File: src/rtl/mux_scan_reg.sv
// mux_scan_reg -- N-channel selecting register with a run sequencer.
//
// Each cycle of a run, one WIDTH-bit word is captured from din into q. The
// captured channel is either fixed (manual mode, from sel_in) or stepped
// round-robin from channel 0 (scan mode). A run lasts run_len captures.
// After the last capture the block passes through DONE and returns to IDLE.
//
// Optional feature: define MUX_SCAN_HOLD_EN to let `hold` freeze a run.
// Without the macro, `hold` is ignored.
//
// Ports:
//   clk        single clock, posedge
//   rst_n      asynchronous active-low reset
//   start      begin a run (sampled in IDLE only)
//   mode       0 = manual (sel_in), 1 = scan; sampled with start
//   sel_in     manual channel select; clamped to CHANNELS-1; sampled with start
//   din        CHANNELS packed words, channel k at [k*WIDTH +: WIDTH]
//   run_len    number of captures; 0 goes straight to DONE
//   hold       freeze request (MUX_SCAN_HOLD_EN builds only)
//   q          captured word
//   q_valid    q holds a capture made on the preceding edge
//   ch         channel index of the word in q
//   cycle_cnt  captures completed in the current/last run
//   busy       run in progress
//   done       one-cycle end-of-run pulse
//
// All outputs are registered. busy and done are state flags registered from
// the current state, so they lag the state register by one edge.
module mux_scan_reg #(
  parameter int WIDTH    = 8,
  parameter int CHANNELS = 4,
  parameter int SEL_W    = 2
) (
  input  logic                      clk,
  input  logic                      rst_n,
  input  logic                      start,
  input  logic                      mode,
  input  logic [SEL_W-1:0]          sel_in,
  input  logic [CHANNELS*WIDTH-1:0] din,
  input  logic [7:0]                run_len,
  input  logic                      hold,
  output logic [WIDTH-1:0]          q,
  output logic                      q_valid,
  output logic [SEL_W-1:0]          ch,
  output logic [7:0]                cycle_cnt,
  output logic                      busy,
  output logic                      done
);

  typedef enum logic [1:0] {
    S_IDLE = 2'd0,
    S_RUN  = 2'd1,
    S_DONE = 2'd2
  } state_t;

  state_t           state;
  logic [SEL_W-1:0] ptr;
  logic             mode_r;
  logic [7:0]       len_r;

  logic [WIDTH-1:0] sel_word;
  logic [SEL_W-1:0] sel_clamped;
  logic [SEL_W-1:0] ptr_next;
  logic             held;

`ifdef MUX_SCAN_HOLD_EN
  assign held = hold;
`else
  logic unused_hold;
  assign unused_hold = hold;
  assign held        = 1'b0;
`endif

  // Word mux and pointer arithmetic.
  // NOTE: every always_comb output gets a default first so no path leaves it
  // unassigned -- otherwise synthesis infers a latch.
  always_comb begin
    sel_word = '0;
    for (int k = 0; k < CHANNELS; k++) begin
      if (ptr == SEL_W'(k)) sel_word = din[k*WIDTH +: WIDTH];
    end

    sel_clamped = sel_in;
    if (int'(sel_in) >= CHANNELS) sel_clamped = SEL_W'(CHANNELS - 1);

    ptr_next = ptr + 1'b1;
    if (ptr == SEL_W'(CHANNELS - 1)) ptr_next = '0;
  end

  // NOTE: sequential state uses non-blocking assignments so every register
  // samples the pre-edge values of the others, independent of statement order.
  always_ff @(posedge clk or negedge rst_n) begin
    if (!rst_n) begin
      state     <= S_IDLE;
      ptr       <= '0;
      mode_r    <= 1'b0;
      len_r     <= '0;
      q         <= '0;
      q_valid   <= 1'b0;
      ch        <= '0;
      cycle_cnt <= '0;
      busy      <= 1'b0;
      done      <= 1'b0;
    end else begin
      busy    <= (state == S_RUN);
      done    <= (state == S_DONE);
      q_valid <= 1'b0;

      case (state)
        S_IDLE: begin
          if (start) begin
            cycle_cnt <= '0;
            if (run_len != 8'd0) begin
              mode_r <= mode;
              len_r  <= run_len;
              ptr    <= mode ? '0 : sel_clamped;
              state  <= S_RUN;
            end else begin
              state <= S_DONE;
            end
          end
        end

        S_RUN: begin
          if (!held) begin
            q         <= sel_word;
            ch        <= ptr;
            q_valid   <= 1'b1;
            cycle_cnt <= cycle_cnt + 8'd1;
            if (mode_r) ptr <= ptr_next;
            // len_r <= 255, so cycle_cnt never wraps.
            if (cycle_cnt + 8'd1 == len_r) state <= S_DONE;
          end
        end

        S_DONE: state <= S_IDLE;

        default: state <= S_IDLE;
      endcase
    end
  end

endmodule
File: config.mk
export PLATFORM = ihp-sg13g2
export DESIGN_NAME = mux_scan_reg
export DESIGN_NICKNAME = d
export VERILOG_FILES = /design/src/rtl/mux_scan_reg.sv
export SDC_FILE = /design/constraint.sdc
export NUM_CORES = 1
export LEC_CHECK = 0
export ABC_CLOCK_PERIOD_IN_PS = 1350
export BUFFER_PORTS_ARGS = -buffer_cell sg13g2_buf_2
export CORE_AREA = 20 20 91 146
export CTS_CLUSTER_SIZE = 5
export DETAILED_ROUTE_END_ITERATION = 7
export DIE_AREA = 0 0 111 166
export PLACE_DENSITY_LB_ADDON = 0.2
export SETUP_SLACK_MARGIN = 0.3
export SLEW_MARGIN = 20
export SYNTH_ARGS = -nofsm -noshare
export SYNTH_HDL_FRONTEND = slang
export SYNTH_SLANG_ARGS = --single-unit
File: constraint.sdc
create_clock -name clk -period 1.35 [get_ports clk]
set_input_delay 0.27 -clock clk [delete_from_list [all_inputs] [get_ports clk]]
set_output_delay 0.27 -clock clk [all_outputs]
set_load 0.005 [all_outputs]
File: ihp-sg13g2_excerpts/config.mk
# Excerpt of ihp-sg13g2/config.mk
# A value set with ?= is a default, which the design's own settings replace.
export DONT_USE_CELLS += \
sg13g2_lgcp_1 \
sg13g2_sighold \
sg13g2_slgcp_1 \
sg13g2_dfrbp_2
export MIN_ROUTING_LAYER    ?= Metal2
export MAX_ROUTING_LAYER    ?= Metal5
File: ihp-sg13g2_excerpts/tech.lef
# Excerpt of ihp-sg13g2/lef/sg13g2_tech.lef
LAYER Metal2
  TYPE ROUTING ;
  DIRECTION VERTICAL ;
  PITCH 0.48 ;
  WIDTH 0.20 ;
END Metal2
LAYER Metal3
  TYPE ROUTING ;
  DIRECTION HORIZONTAL ;
  PITCH 0.42 ;
  WIDTH 0.20 ;
END Metal3
LAYER Metal4
  TYPE ROUTING ;
  DIRECTION VERTICAL ;
  PITCH 0.48 ;
  WIDTH 0.20 ;
END Metal4
LAYER Metal5
  TYPE ROUTING ;
  DIRECTION HORIZONTAL ;
  PITCH 0.42 ;
  WIDTH 0.20 ;
END Metal5
# Excerpt of ihp-sg13g2/lef/sg13g2_stdcell.lef
SITE CoreSite
  CLASS CORE ;
  SIZE 0.48 BY 3.78 ;
END CoreSite
File: ihp-sg13g2_excerpts/setRC.tcl
# Excerpt of ihp-sg13g2/setRC.tcl
# Resistance in kohm and capacitance in pF, per um of wire. Final timing uses extracted values instead.
set_layer_rc -layer Metal2 -resistance 2.53519E-03 -capacitance 1.69121E-04
set_layer_rc -layer Metal3 -resistance 1.54329E-03 -capacitance 1.82832E-04
set_layer_rc -layer Metal4 -resistance 6.31424E-04 -capacitance 1.66454E-04
set_layer_rc -layer Metal5 -resistance 6.84051E-04 -capacitance 8.57431E-05
set_wire_rc -signal -resistance 2.07259E-03 -capacitance 1.73072E-04
set_wire_rc -clock -resistance 2.48603E-03 -capacitance 1.44812E-04
File: ihp-sg13g2_excerpts/cells.lib
/* Excerpt of the cell library that the flow read, with its values unchanged. Cells: for some kinds
   of gate, the type with the most instances after synthesis of run 1. It also covers part of the
   worst setup path after synthesis of run 1. Delay tables are given for some arcs of that path.
   Where several tables fit an arc's edges, the slowest sets its delay; tables that set no delay on
   this path are left out. The other tables are samples, cut to their first index points. Everything
   else is left out. */
/* ihp-sg13g2/lib/sg13g2_stdcell_typ_1p20V_25C.lib */
library (sg13g2_stdcell_typ_1p20V_25C) {
  delay_model : table_lookup;
  capacitive_load_unit (1,pf);
  leakage_power_unit : "1pW";
  time_unit : "1ns";
  voltage_unit : "1V";
  nom_temperature : 25;
  nom_voltage : 1.2;
  operating_conditions (sg13g2_stdcell_typ_1p20V_25C) {
    process : 1;
    temperature : 25;
    voltage : 1.2;
  }
  power_lut_template (POWER_7x7ds1) {
    variable_1 : input_transition_time;
    variable_2 : total_output_net_capacitance;
  }
  lu_table_template (TIMING_DELAY_7x7ds1) {
    variable_1 : input_net_transition;
    variable_2 : total_output_net_capacitance;
  }
  power_lut_template (passive_POWER_7x1ds1) {
    variable_1 : input_transition_time;
  }
  cell (sg13g2_a21o_1) {
    area : 12.7008;
    pin (X) {
      direction : "output";
      function : "((A1*A2)+B1)";
      timing () {
        related_pin : "A1";
        timing_sense : positive_unate;
        timing_type : combinational;
        when : "!B1";
        cell_rise (TIMING_DELAY_7x7ds1) {
          index_1 ("0.0186, 0.0966, 0.174, 0.3294, 0.6408, 1.263, 2.5074");
          index_2 ("0.001, 0.0234, 0.039, 0.0648, 0.108, 0.18, 0.3");
          values ( \
            "0.0807687, 0.15146, 0.195473, 0.267231, 0.386899, 0.586296, 0.918436", \
            "0.116643, 0.187459, 0.231451, 0.303439, 0.423359, 0.623019, 0.954578", \
            "0.142067, 0.214006, 0.258032, 0.330026, 0.450148, 0.649615, 0.981533", \
            "0.179515, 0.252822, 0.297045, 0.368987, 0.488854, 0.688005, 1.02054", \
            "0.23237, 0.310828, 0.354629, 0.426105, 0.545922, 0.745166, 1.07728", \
            "0.304206, 0.395567, 0.439475, 0.510596, 0.629839, 0.829268, 1.1608", \
            "0.396364, 0.507762, 0.554141, 0.625639, 0.74573, 0.944857, 1.27636" \
          );
        }
      }
    }
    pin (A1) {
      direction : "input";
      capacitance : 0.00271758;
    }
    pin (A2) {
      direction : "input";
      capacitance : 0.00280734;
    }
    pin (B1) {
      direction : "input";
      capacitance : 0.00263163;
    }
  }
  cell (sg13g2_dfrbpq_1) {
    area : 48.9888;
    cell_leakage_power : 510.516;
    pin (Q) {
      direction : "output";
      function : "IQ";
      timing () {
        related_pin : "CLK";
        timing_sense : non_unate;
        timing_type : rising_edge;
        cell_rise (TIMING_DELAY_7x7ds1) {
          index_1 ("0.0186, 0.0966, 0.174, 0.3294, 0.6408, 1.263, 2.5074");
          index_2 ("0.001, 0.0234, 0.039, 0.0648, 0.108, 0.18, 0.3");
          values ( \
            "0.156312, 0.221556, 0.264872, 0.336742, 0.456284, 0.655461, 0.98727", \
            "0.193883, 0.259702, 0.303134, 0.374646, 0.494267, 0.693571, 1.02603", \
            "0.219552, 0.28525, 0.328671, 0.400172, 0.519756, 0.718981, 1.05283", \
            "0.258003, 0.323679, 0.367198, 0.438686, 0.558207, 0.75734, 1.0894", \
            "0.313349, 0.378983, 0.422406, 0.494019, 0.613563, 0.812697, 1.14462", \
            "0.389671, 0.455303, 0.498808, 0.570266, 0.689911, 0.889149, 1.22102", \
            "0.492522, 0.55849, 0.601935, 0.673454, 0.793027, 0.992345, 1.32417" \
          );
        }
      }
    }
    pin (CLK) {
      direction : "input";
      capacitance : 0.00276968;
      internal_power () {
        rise_power (passive_POWER_7x1ds1) {
          index_1 ("0.0186, 0.0966");
          values ( \
            "0.0110468, 0.0106605" \
          );
        }
      }
    }
    pin (D) {
      direction : "input";
      capacitance : 0.00141962;
    }
    pin (RESET_B) {
      direction : "input";
      capacitance : 0.00508666;
    }
    ff (IQ,IQN) {
      clear : "RESET_B'";
      clocked_on : "CLK";
      next_state : "D";
    }
  }
  cell (sg13g2_inv_1) {
    area : 5.4432;
    cell_leakage_power : 63.0032;
    pin (Y) {
      direction : "output";
      function : "!(A)";
    }
    pin (A) {
      direction : "input";
      capacitance : 0.00286745;
    }
  }
  cell (sg13g2_mux2_1) {
    area : 18.144;
    cell_leakage_power : 246.339;
    pin (X) {
      direction : "output";
      function : "(!S*A0)+(S*A1)";
      internal_power () {
        related_pin : "S";
        rise_power (POWER_7x7ds1) {
          index_1 ("0.0186, 0.0966");
          index_2 ("0.001, 0.0234, 0.039");
          values ( \
            "0.00907677, 0.00945737, 0.00948487", \
            "0.00898543, 0.00934673, 0.00940513" \
          );
        }
      }
    }
    pin (A0) {
      direction : "input";
      capacitance : 0.00278055;
    }
    pin (A1) {
      direction : "input";
      capacitance : 0.00288461;
    }
    pin (S) {
      direction : "input";
      capacitance : 0.00505031;
    }
  }
}
After elaboration in Yosys (flattened, before gate mapping). Cells that the tools add are included.

Input bits: 47. Register bits: 34. Output and inout bits: 21. Word-level logic and storage cells: 47.

Equal/unequal tests: 10. Add/subtract/negate cells: 2. Muxes and demuxes: 17. Reductions and logical operators: 8.

Operators by type and width (number): $mux W8 (5); $mux W2 (8); $pmux W8 S2 (1); $add A8 B1 Y8 const B (1); $eq A8 B8 Y1 (1); $pmux W2 S2 (2); $reduce_bool A8 Y1 (1); $eq A2 B2 Y1 const B (3); $ne A2 B2 Y1 const B (3); $eq A2 B1 Y1 const B (2); $logic_not A2 Y1 (2); $reduce_and A2 Y1 (2); $reduce_and A4 Y1 (1); $reduce_and A3 Y1 (1); $add A2 B1 Y2 const B (1); $ne A2 B1 Y1 const B (1); $reduce_bool A2 Y1 (1); $mux W1 (1).

Logic depth before layout (Yosys ltp). Gate-level depths: netlist of run 1.

Word-level depth: 5. Gate-level depth with buffers: 7. Gate-level depth less buffers: 5.

Worst setup path before layout of run 1. Ideal clock, no wire load.

Path kind: register to register. From: register cycle_cnt[1]. To: register state[1]. Data arrival time: 0.974 ns. Data required time: 1.233 ns. Cell stages (with the launch flop): 7. Path slack: 0.259 ns. Path buffers: 1. Period minus slack after synthesis: 1.091 ns. Library setup time: 0.117 ns. Cell sequence: dfrbpq_1 nand4_1 buf_4 nor2_1 mux2_1 a21oi_1 a21o_1.

Longest elaborated chain between the ends: 4.

RTL lines: from (decl) (RTL line 45) `output logic [7:0] cycle_cnt,`; from (signal assigned) (RTL line 129) `cycle_cnt <= cycle_cnt + 8'd1;`; $add A8 B1 Y8 (RTL line 132) `if (cycle_cnt + 8'd1 == len_r) state <= S_DONE;`; $eq A8 B8 Y1 (RTL line 132); $ne A2 B1 Y1 (no source line); $reduce_and A2 Y1 (no source line); to (signal assigned) (RTL line 132); to (signal assigned) (RTL line 136) `S_DONE: state <= S_IDLE;`; to (signal assigned) (RTL line 138) `default: state <= S_IDLE;`; to (decl) (RTL line 56) `state_t state;`.

No other way between the ends. A chain may end at the register's enable or synchronous reset.

Final worst setup path of run 1. Same ends and word-level chain as after synthesis.

Use of the excerpt's cells after synthesis of run 1.
Instances and area: dfrbpq_1 (number 33, total area 1616.6 um^2); mux2_1 (number 21, total area 381.0 um^2); inv_1 (number 13, total area 70.8 um^2); a21o_1 (number 6, total area 76.2 um^2); other types (26) (number 98, total area 1224.5 um^2); total (number 171, total area 3369.1 um^2).

Cell delays on the worst setup path before layout of run 1. Ideal clock, no wire load.

Path kind: register to register. Launch clock arrival: 0.0000 ns.

Arcs: dfrbpq_1 (pins CLK -> Q, edge in and out rise -> rise, input transition 0.0000 ns, fanout 8, load capacitance 0.0284 pF, arc delay 0.2264 ns, arrival at the output 0.2264 ns); nand4_1 (pins B -> Y, edge in and out rise -> fall, input transition 0.1232 ns, fanout 2, load capacitance 0.0086 pF, arc delay 0.1673 ns, arrival at the output 0.3937 ns); buf_4 (pins A -> X, edge in and out fall -> fall, input transition 0.1399 ns, fanout 10, load capacitance 0.0312 pF, arc delay 0.1353 ns, arrival at the output 0.5290 ns); nor2_1 (pins A -> Y, edge in and out fall -> rise, input transition 0.0423 ns, fanout 2, load capacitance 0.0082 pF, arc delay 0.0919 ns, arrival at the output 0.6209 ns); mux2_1 (pins S -> X, edge in and out rise -> fall, input transition 0.0953 ns, fanout 2, load capacitance 0.0059 pF, arc delay 0.1858 ns, arrival at the output 0.8068 ns); a21oi_1 (pins A1 -> Y, edge in and out fall -> rise, input transition 0.0442 ns, fanout 1, load capacitance 0.0027 pF, arc delay 0.0656 ns, arrival at the output 0.8723 ns); a21o_1 (pins A1 -> X, edge in and out rise -> rise, input transition 0.0607 ns, fanout 1, load capacitance 0.0014 pF, arc delay 0.1014 ns, arrival at the output 0.9738 ns).

Data arrival time: 0.9738 ns. Data required time: 1.2331 ns. Path slack: 0.2593 ns.

==> results of run 1 <==
[cells by family after synthesis]
| kind of cell | synth area share |
|---|---|
| DFF | 0.480 |
| muxes | 0.204 |
| AOI/OAI and AO/OA | 0.0888 |
| and+or+nand+nor | 0.144 |
| xor gates and xnor gates | 0.0345 |
| buffers and inverters | 0.0495 |
[worst reg2reg max path, delay by kind of cell (launching register included)]
family                 cells  stage delay, ns
AO/OA/AOI/OAI              3            0.24
buffers and inverters      2            0.23
flip-flops                 1            0.20
AND/OR/NAND/NOR            2            0.26
[per-stage QoR]
stage               std cells  worst slack [ns]   util  hold WS, ns
floorplan                 171             0.302      -        0.307
global placement          244             0.167  0.472        0.308
detailed placement        244             0.142  0.472        0.310
CTS                       268             0.282  0.499        0.234
global route              272             0.221  0.507        0.228
finish                    272             0.298  0.507        0.243
[cell usage after synthesis]
cell,n,share of area
sg13g2_or3_1,1,0.0038
sg13g2_nand2_2,2,0.0065
sg13g2_or2_2,1,0.0032
sg13g2_nor4_2,1,0.0065
sg13g2_nor2b_1,3,0.0081
sg13g2_mux2_1,21,0.11
sg13g2_xnor2_1,4,0.017
sg13g2_nand3_1,2,0.0054
sg13g2_a22oi_1,7,0.023
sg13g2_buf_4,4,0.017
sg13g2_a21o_1,6,0.023
sg13g2_nor4_1,7,0.023
sg13g2_inv_1,13,0.021
sg13g2_nor3_1,6,0.016
sg13g2_nand2_1,10,0.022
sg13g2_nor2_2,1,0.0032
sg13g2_and2_1,2,0.0054
sg13g2_nand2b_1,4,0.011
sg13g2_and3_1,2,0.0075
sg13g2_mux4_1,8,0.090
sg13g2_buf_2,1,0.0027
sg13g2_buf_1,4,0.0086
sg13g2_nor2_1,6,0.013
sg13g2_a221oi_1,2,0.0086
sg13g2_nand4_1,2,0.0065
sg13g2_a21oi_1,6,0.016
sg13g2_o21ai_1,7,0.019
sg13g2_dfrbpq_1,33,0.48
sg13g2_xor2_1,4,0.017
sg13g2_nand3b_1,1,0.0038
[flip-flops by register name, summed over array words and instances, names as in the netlist]
name / flops
len_r: 8
ptr: 2
done: 1
cycle_cnt: 8
ch: 2
busy: 1
q: 8
state: 2
mode_r: 1
[layer usage]
layer	share of wire	vias up	GRT usage
Metal5	0	-	0
Metal4	0.0087	0	0
Metal3	0.40	14	0.0786
Metal2	0.59	678	0.162
Metal1	-	851	-
[what timing repair did]
item / in CTS / in global routing
pin swaps: 4 / 3
endpoints found under the setup margin: 10 / 16
cloned: 0 / 0
setup buffers: 8 / 4
hold endpoints to repair: 0 / 0
gates resized for setup: 3 / 6
[area by class of cell]
class / count / share of cell area
Clock buffer: 9 / 0.0302
Clock inverter: 7 / 0.00880
Inverter: 13 / 0.0168
Multi-Input combinational cell: 116 / 0.377
Sequential cell: 33 / 0.375
Timing Repair Buffer: 94 / 0.192
[power groups by stage]
stage          Sequential, uW  Combinational [uW]  Clock [uW]
2_1_floorplan            2110                1080           0
3_3_place_gp             2190                1470           0
3_5_place_dp             2200                1480           0
4_1_cts                  2160                1570         509
5_1_grt                  2200                1760         550
6_report                 2150                1600         499
[worst max path at each step]
stage | slack [ns] | to | startpoint | depth (start not counted)
floorplan | 0.30 | state[1]$_DFFE_PN0P_ | cycle_cnt[2]$_DFFE_PN0P_ | 6
global placement | 0.17 | len_r[2]$_DFFE_PN0P_ | run_len[4] | 6
detailed placement | 0.14 | len_r[2]$_DFFE_PN0P_ | run_len[4] | 6
CTS | 0.28 | state[0]$_DFFE_PN0P_ | cycle_cnt[1]$_DFFE_PN0P_ | 6
global route | 0.22 | state[1]$_DFFE_PN0P_ | cycle_cnt[1]$_DFFE_PN0P_ | 7
finish | 0.30 | state[1]$_DFFE_PN0P_ | cycle_cnt[1]$_DFFE_PN0P_ | 7
==> out/metrics.sh, run 1 <==
RUN_STATUS='complete, no violations'
HTREEDEPTH=3
WORSTREG2REGEND='state[1]$_DFFE_PN0P_'
ROW_COUNT=32
POSTROUTEANTENNANETS=0
DETAIL_ROUTE.FIRST_PASS.ITERATIONS=4
CTS_ROOT_BUFFER='sg13g2_buf_4'
GRTUSAGETOTAL=0.0576
SYNTH.FF_LATCH_COUNT=33
HALF_PERIMETER_WIRE_LENGTH_AFTER_PLACEMENT_UM=6000
ROUTE.METAL4.WL_UM=65
WORST_EP_ARRIVAL_TIME_NS=1.16
TOTAL_GLOBAL_ROUTING_OVERFLOW=0
POST-ROUTE-DRC-COUNT=0
TIMING_WORST_SETUP_PATH_TYPE='register to register'
CTS_HOLD_BUFFERS=0
PORT_BUFFERS=66
WL_UM=7450
GLOBAL_ROUTE_WIRE_LENGTH_BEFORE_REPAIR_UM=11300
DRV_FANOUT=0
GP_ROUTABILITY_CONGESTION=0.571
SETUP.REG_TO_REG.WORST_SLACK_NS=0.30
CTS.SINK_COUNT=33
SYNTH.NET_COUNT=218
P_LEAK_uW=0.282
NUMBER_OF_DISTINCT_LIBRARY_CELLS_AFTER_SYNTHESIS=30
SYNTHESIZED_NETLIST_CELL_COUNT=171
VDD.IR_DROP.WORST_uV=4550
CP_SLOWEST_CELL='sg13g2_dfrbpq_2'
POWER.COMBINATIONAL.FRACTION=0.376
LAYOUT-DRIVE-GT1-SHARE=0.364
CLK-INSERTION-DELAY-LATE_NS=0.22
POST_SYNTH_INSTANCE_AREA_UM2=3370
CRITICAL-PATH-MAX-STAGE-DELAY_NS=0.20
DIEAREA_UM2=18400
BOUNDARYPINS=68
FLOORPLAN.TAPCELLS=0
WIRELENGTH_METAL2_UM=4400
TRITONCTS='done'
POST_SYNTH.CELL_AREA_AVG_UM2=19.7
NUMBER_OF_GLOBAL_ROUTE_VIAS_BEFORE_REPAIR=1587
POWER_FRAC_CLOCK=0.118
DIE_Y_UM=166
PLACE_AREA_UM2=4030
WORSTMARGINPINSLEW_NS=0.238
CRITICAL_PATH.TOP_DELAY_FAMILY='simple AND/OR/NAND/NOR gates'
LARGEST_NET_DEGREE_AT_THE_START_OF_GLOBAL_ROUTING=9
TNS_NS=0
MAX_CAP_VIOL_COUNT=0
TIMING.CRITICAL_PATH.FANOUT_MAX=7
MULTI_INPUT_AREA_UM2=1630
TIMING.RR.START='cycle_cnt[1]$_DFFE_PN0P_'
WORST-R2R-CELL-COUNT=7
WORST_HOLD_PATH.NUM_CELLS=3
FINISH.NET_COUNT=314
CLK_PIN_SLEW_WORST_PATHS_NS=0.04
CP_DATA_REQUIRED_TIME_NS=1.46
WORST_SETUP_PATH_END_KIND='register'
MOST_COMMON_CELL_AFTER_LAYOUT_FILL_AND_TAPS_ASIDE='sg13g2_buf_2'
UNREPAIRED_SETUP_ENDPOINTS_AFTER_GLOBAL_ROUTING='yes'
METAL3WIRELENGTH_UM=2980
INTERNAL_POWER_uW=3130
AREA.SEQUENTIAL_UM2=1630
INITIAL_CORE_UTILIZATION=0.395
WORST_HOLD_START='run_len[1]'
SEQUENTIAL_FRACTION_OF_THE_SYNTHESIS_AREA=0.480
ANTENNA_CELLS=0
NUMBER_OF_BUFFERS_ON_THE_LONGEST_CLOCK_PATH=2
FINAL-MAX-SLEW-VIOLATION-COUNT=0
FIN_WORST_SKEW_NS=0.00426
PLACEABLECOREAREA_UM2=8530
HOLD-PATH-ENDPOINT='len_r[1]$_DFFE_PN0P_'
STDCELL_AREA_UM2=4330
SEQUENTIALPOWERSHARE=0.506
AREAGROWTHSYNTHTOFINISH_PCT=28.5
CLOCK_PERIOD_MINUS_WORST_SLACK_NS=1.05
START_KIND='register'
MOST_FREQUENT_CELLS_IN_THE_LAYOUT='sg13g2_buf_2, sg13g2_dfrbpq_1, sg13g2_buf_1, sg13g2_mux2_1, sg13g2_inv_1'
FINALHOLDVIOLATIONS=0
WORST_SLEW_MARGIN_RELATIVE_TO_ITS_LIMIT=0.905
NUMBER_OF_ANTENNA_VIOLATIONS_AT_THE_FIRST_CHECK_IN_GLOBAL_ROUTING=0
SW_FRAC_OF_TOTAL=0.264
DR_TOTAL_VIAS=1543
CP_NUM_BUF_INV=2
TIMING.FMAX_MHz=951
DETAIL_ROUTE.ITER0.VIOLATIONS=57
TIMING.FINAL.SETUP_VIOLATIONS=0
HOLD_PATH.CLASS='input pin to register'
POWERDENSITY_nW_PER_UM2=981
COUNT_OF_FILLER_CELLS_INSERTED_IN_THE_LAYOUT=517
SYNTH-WARNING-COUNT=1
CHIPWIDTH_UM=111
POST_DRT_VIA_CELL_RATIO=5.67
WL_PER_CELL_UM=27.4
CRITICAL_PATH.CELL_CHAIN='nand4_1 > buf_2 > buf_1 > nor4_2 > a21oi_2 > a21oi_1 > a21o_1'
POWER.TOTAL_uW=4250
PERIOD_SHARE=0.779
CTS-BUFFERS-INSERTED=9
TOTAL_SWITCHING_POWER_uW=1120
(Power assumes the default switching activity.)
==> inputs of run 2 (changes only) <==
--- a/config.mk
+++ b/config.mk
@@ -5,7 +5,7 @@
 export SDC_FILE = /design/constraint.sdc
 export NUM_CORES = 1
 export LEC_CHECK = 0
-export ABC_CLOCK_PERIOD_IN_PS = 1350
+export ABC_CLOCK_PERIOD_IN_PS = 900
 export BUFFER_PORTS_ARGS = -buffer_cell sg13g2_buf_2
 export CORE_AREA = 20 20 91 146
 export CTS_CLUSTER_SIZE = 5
==> constraint.sdc (replaced) <==
create_clock -name clk -period 0.9 [get_ports clk]
set_input_delay 0.18 -clock clk [delete_from_list [all_inputs] [get_ports clk]]
set_output_delay 0.18 -clock clk [all_outputs]
set_load 0.005 [all_outputs]
==> out/metrics.sh, run 2 (synthesized netlist as in run 1, its figures left out) <==
CTS_HOLD_BUFFERS=0
BIGGESTREGSBYFLOPS='cycle_cnt (8), len_r (8), q (8)'
PORT_BUFFERS=66
DETAIL_ROUTE.FIRST_PASS.ITERATIONS=4
WL_UM=8430
HALF_PERIMETER_WIRE_LENGTH_AFTER_PLACEMENT_UM=6410
POWER.COMBINATIONAL.FRACTION=0.470
TRITONCTS='done'
MOST_FREQUENT_CELLS_IN_THE_LAYOUT='sg13g2_buf_2, sg13g2_buf_1, sg13g2_dfrbpq_1, sg13g2_mux2_1, sg13g2_inv_1'
RUN_STATUS='finished, violations left'
UNREPAIRED_SETUP_ENDPOINTS_AFTER_GLOBAL_ROUTING='yes'
TOTAL_GLOBAL_ROUTING_OVERFLOW=0
INTERNAL_POWER_uW=5460
ROUTE.METAL4.WL_UM=107
METAL3WIRELENGTH_UM=3360
NUMBER_OF_BUFFERS_ON_THE_LONGEST_CLOCK_PATH=2
POST_DRT_VIA_CELL_RATIO=5.28
CTS_ROOT_BUFFER='sg13g2_buf_4'
PLACE_AREA_UM2=4490
POSTROUTEANTENNANETS=0
UTILIZATION=0.621
TOTAL_SWITCHING_POWER_uW=2000
FINAL_NON_FILLER_CELL_TOTAL=344
MAX_CAP_VIOL_COUNT=0
FINAL_CRITICAL_PATH_SETUP_SLACK_NS=-0.247
VIOLATED_CHECKS='setup timing'
GP_ROUTABILITY_CONGESTION=0.560
STDCELL_AREA_UM2=5300
WL_PER_CELL_UM=24.5
GLOBAL_ROUTE_WIRE_LENGTH_BEFORE_REPAIR_UM=12400
FINISH.NET_COUNT=386
FINALHOLDVIOLATIONS=0
WORST_SLEW_MARGIN_RELATIVE_TO_ITS_LIMIT=0.908
WORSTMARGINPINSLEW_NS=0.230
MOST_COMMON_CELL_AFTER_LAYOUT_FILL_AND_TAPS_ASIDE='sg13g2_buf_2'
DIEAREA_UM2=18400
POWERDENSITY_nW_PER_UM2=1410
CLK-INSERTION-DELAY-LATE_NS=0.22
WORST_EP_ARRIVAL_TIME_NS=1.25
AREAGROWTHSYNTHTOFINISH_PCT=57.3
POWER_FRAC_CLOCK=0.103
NUMBER_OF_GLOBAL_ROUTE_VIAS_BEFORE_REPAIR=1852
CLOCK_PERIOD_MINUS_WORST_SLACK_NS=1.15
LAYOUT-DRIVE-GT1-SHARE=0.413
GRTUSAGETOTAL=0.0629
FLOORPLAN.TAPCELLS=0
CP_DATA_REQUIRED_TIME_NS=1.00
PLACEABLECOREAREA_UM2=8530
LARGEST_NET_DEGREE_AT_THE_START_OF_GLOBAL_ROUTING=9
DIE_Y_UM=166
INITIAL_CORE_UTILIZATION=0.395
TIMING_WORST_SETUP_PATH_TYPE='register to register'
ROW_COUNT=32
SW_FRAC_OF_TOTAL=0.268
HOLD_SLACK_NS=0.168
CHIPWIDTH_UM=111
SETUP.REG_TO_REG.WORST_SLACK_NS=-0.25
TIMING.CRITICAL_PATH.FANOUT_MAX=7
HTREEDEPTH=3
DRV_FANOUT=0
WORST_SETUP_PATH_END_KIND='register'
ANTENNA_CELLS=0
FINAL-MAX-SLEW-VIOLATION-COUNT=0
TIMING.FMAX_MHz=872
DR_TOTAL_VIAS=1817
P_LEAK_uW=0.242
HOLD_PATH.CLASS='input pin to register'
DP_CELLS=290
NUMBER_OF_ANTENNA_VIOLATIONS_AT_THE_FIRST_CHECK_IN_GLOBAL_ROUTING=0
TIMING.FINAL.SETUP_VIOLATIONS=9
POST-ROUTE-DRC-COUNT=0
CLK_PIN_SLEW_WORST_PATHS_NS=0.04
CTS-BUFFERS-INSERTED=9
DPL_WORST_SLACK_NS=-0.184
PERIOD_SHARE=1.27
DETAIL_ROUTE.ITER0.VIOLATIONS=61
VDD.IR_DROP.WORST_uV=14300
SEQUENTIALPOWERSHARE=0.427
START_KIND='register'
BOUNDARYPINS=68
FIN_WORST_SKEW_NS=0.00652
CTS.SINK_COUNT=33
WIRELENGTH_METAL2_UM=4970
## run 2: through the flow
step | TNS, ns | power (uW)
3_5_place_dp | -2.37 | 5920
3_3_place_gp | -1.92 | 5870
4_1_cts | -0.669 | 7150
5_1_grt | -1.81 | 7830
6_report | -1.05 | 7450
2_1_floorplan | -0.276 | 4910
## run 2: layout make-up
type | instances | area, um2
clock buffer | 9 | 131
clock inverter | 7 | 38.1
fill | 455 | 3240
inverter | 13 | 81.6
multi-input combinational | 116 | 1700
sequential | 33 | 1630
timing repair buffer | 166 | 1720
## run 2: power by group through the flow
| stage | registers, uW | clock network, uW | logic, uW |
|---|---|---|---|
| global route | 3220 | 854 | 3750 |
| global placement | 3170 | 0 | 2700 |
| detailed placement | 3190 | 0 | 2730 |
| finish | 3180 | 768 | 3510 |
| floorplan | 3180 | 0 | 1730 |
| CTS | 3160 | 789 | 3200 |
## run 2: what timing repair did
item,in CTS,in global routing
hold endpoints to repair,0,0
endpoints found under the setup margin,53,54
setup buffers,30,8
resized for setup,30,19
pin swaps,7,8
## run 2: final timing paths
check / start / to / cells past startpoint
worst min register to register: q[2]$_DFFE_PN0P_ / q[2]$_DFFE_PN0P_ / 1
worst min-delay path: mode / mode_r$_DFFE_PN0P_ / 2
max in group asynchronous: rst_n / q[7]$_DFFE_PN0P_ / 2
min in group asynchronous: rst_n / len_r[1]$_DFFE_PN0P_ / 1
worst max register to register: cycle_cnt[3]$_DFFE_PN0P_ / state[0]$_DFFE_PN0P_ / 7
worst max-delay path: cycle_cnt[3]$_DFFE_PN0P_ / state[0]$_DFFE_PN0P_ / 7
## run 2: worst max-delay path: stages, from the launching register on
cell and delay, ns:
sg13g2_dfrbpq_2 0.20, sg13g2_nand4_1 0.14, sg13g2_buf_4 0.13, sg13g2_xor2_1 0.10, sg13g2_a221oi_1 0.18, sg13g2_buf_2 0.14, sg13g2_nor4_2 0.05, sg13g2_a21oi_1 0.08
## run 2: per-layer routing
metal	vias up	GRT usage	share of wire
Metal1	995	-	-
Metal5	-	0	0
Metal4	0	0	0.013
Metal2	798	0.174	0.59
Metal3	24	0.0878	0.40
==> inputs of run 3 (changes only) <==
--- a/config.mk
+++ b/config.mk
@@ -7,10 +7,10 @@
 export LEC_CHECK = 0
 export ABC_CLOCK_PERIOD_IN_PS = 900
 export BUFFER_PORTS_ARGS = -buffer_cell sg13g2_buf_2
-export CORE_AREA = 20 20 91 146
+export CORE_AREA = 20 20 131 101
 export CTS_CLUSTER_SIZE = 5
 export DETAILED_ROUTE_END_ITERATION = 7
-export DIE_AREA = 0 0 111 166
+export DIE_AREA = 0 0 151 121
 export PLACE_DENSITY_LB_ADDON = 0.2
 export SETUP_SLACK_MARGIN = 0.3
 export SLEW_MARGIN = 20
==> out/metrics.sh, run 3 (synthesized netlist as in run 1, its figures left out) <==
CTS-BUFFERS-INSERTED=9
FINAL_NON_FILLER_CELL_TOTAL=322
FINISH.NET_COUNT=364
AREA.SEQUENTIAL_UM2=1640
CP_DATA_REQUIRED_TIME_NS=1.01
FINAL-MAX-SLEW-VIOLATION-COUNT=0
POWERDENSITY_nW_PER_UM2=1410
CTS.SINK_COUNT=33
NUMBER_OF_ANTENNA_VIOLATIONS_AT_THE_FIRST_CHECK_IN_GLOBAL_ROUTING=0
DP_CELLS=280
CLK_PIN_SLEW_WORST_PATHS_NS=0.04
WORSTMARGINPINSLEW_NS=0.219
BOUNDARYPINS=68
FINALHOLDVIOLATIONS=0
START_KIND='register'
CTS_ROOT_BUFFER='sg13g2_buf_4'
DR_TOTAL_VIAS=1714
WORST_EP_ARRIVAL_TIME_NS=1.24
INITIAL_CORE_UTILIZATION=0.404
FIN_WORST_SKEW_NS=0.00343
P_LEAK_uW=0.237
DETAIL_ROUTE.FIRST_PASS.ITERATIONS=4
WORST-R2R-CELL-COUNT=7
PORT_BUFFERS=66
BIGGESTREGSBYFLOPS='cycle_cnt (8), len_r (8), q (8)'
POST_DRT_VIA_CELL_RATIO=5.32
CHIPWIDTH_UM=151
PERIOD_SHARE=1.26
WORST_HOLD_PATH.NUM_CELLS=2
TIMING.FMAX_MHz=884
LAYOUT-DRIVE-GT1-SHARE=0.450
MOST_COMMON_CELL_AFTER_LAYOUT_FILL_AND_TAPS_ASIDE='sg13g2_buf_2'
TIMING.CRITICAL_PATH.FANOUT_MAX=4
COUNT_OF_FILLER_CELLS_INSERTED_IN_THE_LAYOUT=423
WORSTREG2REGEND='state[1]$_DFFE_PN0P_'
HOLD-PATH-ENDPOINT='len_r[0]$_DFFE_PN0P_'
NUMBER_OF_BUFFERS_ON_THE_LONGEST_CLOCK_PATH=2
TOTAL_GLOBAL_ROUTING_OVERFLOW=0
FINAL_CRITICAL_PATH_SETUP_SLACK_NS=-0.232
GP_ROUTABILITY_CONGESTION=0.490
HOLD_PATH.CLASS='input pin to register'
VIOLATED_CHECKS='setup timing'
PLACEABLECOREAREA_UM2=8350
WL_PER_CELL_UM=25.3
VDD.IR_DROP.WORST_uV=12400
POWER.TOTAL_uW=7400
WL_UM=8140
ANTENNA_CELLS=0
WORST_SLEW_MARGIN_RELATIVE_TO_ITS_LIMIT=0.912
POSTROUTEANTENNANETS=0
DIE_Y_UM=121
RUN_STATUS='finished, violations left'
ROW_COUNT=20
HTREEDEPTH=3
GRTUSAGETOTAL=0.0611
MOST_FREQUENT_CELLS_IN_THE_LAYOUT='sg13g2_buf_2, sg13g2_buf_1, sg13g2_dfrbpq_1, sg13g2_mux2_1, sg13g2_inv_1'
DIEAREA_UM2=18300
SETUP.REG_TO_REG.WORST_SLACK_NS=-0.23
NUMBER_OF_GLOBAL_ROUTE_VIAS_BEFORE_REPAIR=1871
AREAGROWTHSYNTHTOFINISH_PCT=56.3
GLOBAL_ROUTE_WIRE_LENGTH_BEFORE_REPAIR_UM=12200
WORST_HOLD_START='run_len[0]'
TIMING_WORST_SETUP_PATH_TYPE='register to register'
MAX_CAP_VIOL_COUNT=0
CLK-INSERTION-DELAY-LATE_NS=0.22
TIMING.RR.START='cycle_cnt[2]$_DFFE_PN0P_'
TRITONCTS='done'
DETAIL_ROUTE.ITER0.VIOLATIONS=55
POST-ROUTE-DRC-COUNT=0
MULTI_INPUT_AREA_UM2=1690
WORST_SETUP_PATH_END_KIND='register'
FLOORPLAN.TAPCELLS=0
TIMING.FINAL.SETUP_VIOLATIONS=7
UNREPAIRED_SETUP_ENDPOINTS_AFTER_GLOBAL_ROUTING='yes'
HALF_PERIMETER_WIRE_LENGTH_AFTER_PLACEMENT_UM=6290
CTS_HOLD_BUFFERS=0
CLOCK_PERIOD_MINUS_WORST_SLACK_NS=1.13
DRV_FANOUT=0
LARGEST_NET_DEGREE_AT_THE_START_OF_GLOBAL_ROUTING=9
## run 3: cell count changes in the layout (fill, tap and decap cells not counted), sizes merged
cell  previous run  this run
buf            175       153
## run 3: how the worst max path moves through the flow
| stage | end | slack, ns | depth (start not counted) | from |
|---|---|---|---|---|
| after global placement | state[0]$_DFFE_PN0P_ | -0.16 | 6 | run_len[4] |
| after floorplan | state[1]$_DFFE_PN0P_ | -0.11 | 6 | cycle_cnt[2]$_DFFE_PN0P_ |
| final | state[1]$_DFFE_PN0P_ | -0.23 | 7 | cycle_cnt[2]$_DFFE_PN0P_ |
| after global routing | state[0]$_DFFE_PN0P_ | -0.27 | 8 | cycle_cnt[2]$_DFFE_PN0P_ |
| after CTS | state[0]$_DFFE_PN0P_ | -0.20 | 7 | cycle_cnt[3]$_DFFE_PN0P_ |
| after detailed placement | state[1]$_DFFE_PN0P_ | -0.20 | 6 | cycle_cnt[2]$_DFFE_PN0P_ |
## run 3: area by class of cell
| class | count | area share |
|---|---|---|
| Clock buffer | 9 | 0.0248 |
| Clock inverter | 7 | 0.00723 |
| Multi-Input combinational cell | 116 | 0.321 |
| Inverter | 13 | 0.0155 |
| Timing Repair Buffer | 144 | 0.321 |
| Sequential cell | 33 | 0.311 |
## run 3: worst max-delay path, stage by stage (launching register included)
cell and delay [ns]:
sg13g2_dfrbpq_2 0.20, sg13g2_nand4_1 0.14, sg13g2_buf_4 0.13, sg13g2_xor2_1 0.10, sg13g2_a221oi_1 0.17, sg13g2_buf_2 0.13, sg13g2_a21oi_2 0.03, sg13g2_a21o_1 0.10
## run 3: routing by layer
metal / global-route usage / vias to the layer above / wire, um
Metal2: 0.147 / 748 / 4610
Metal3: 0.102 / 10 / 3500
Metal4: 0 / 4 / 25
Metal5: 0 / - / 6
Metal1: - / 952 / -
## run 3: report_power, final
group          internal [uW]  total, uW  switching [uW]
sequential              2890       3170             282
clock                    389        759             370
combinational           2190       3470            1280
total                   5470       7400            1930
## run 3: metrics by stage
stage | setup TNS, ns | cell area [um2] | hold slack [ns] | worst slack, ns | util
2_1_floorplan | -0.276 | 3490 | 0.276 | -0.106 | -
3_3_place_gp | -1.98 | 4430 | 0.309 | -0.162 | 0.530
3_5_place_dp | -2.32 | 4430 | 0.313 | -0.201 | 0.530
4_1_cts | -0.813 | 4900 | 0.154 | -0.203 | 0.587
5_1_grt | -1.78 | 5270 | 0.142 | -0.268 | 0.631
6_report | -0.999 | 5270 | 0.162 | -0.232 | 0.631
## run 3: what timing repair did
item / in CTS / in global routing
setup buffers: 15 / 11
setup endpoints to repair: 53 / 53
pin swaps: 8 / 24
cloned: 0 / 0
resized for setup: 27 / 33
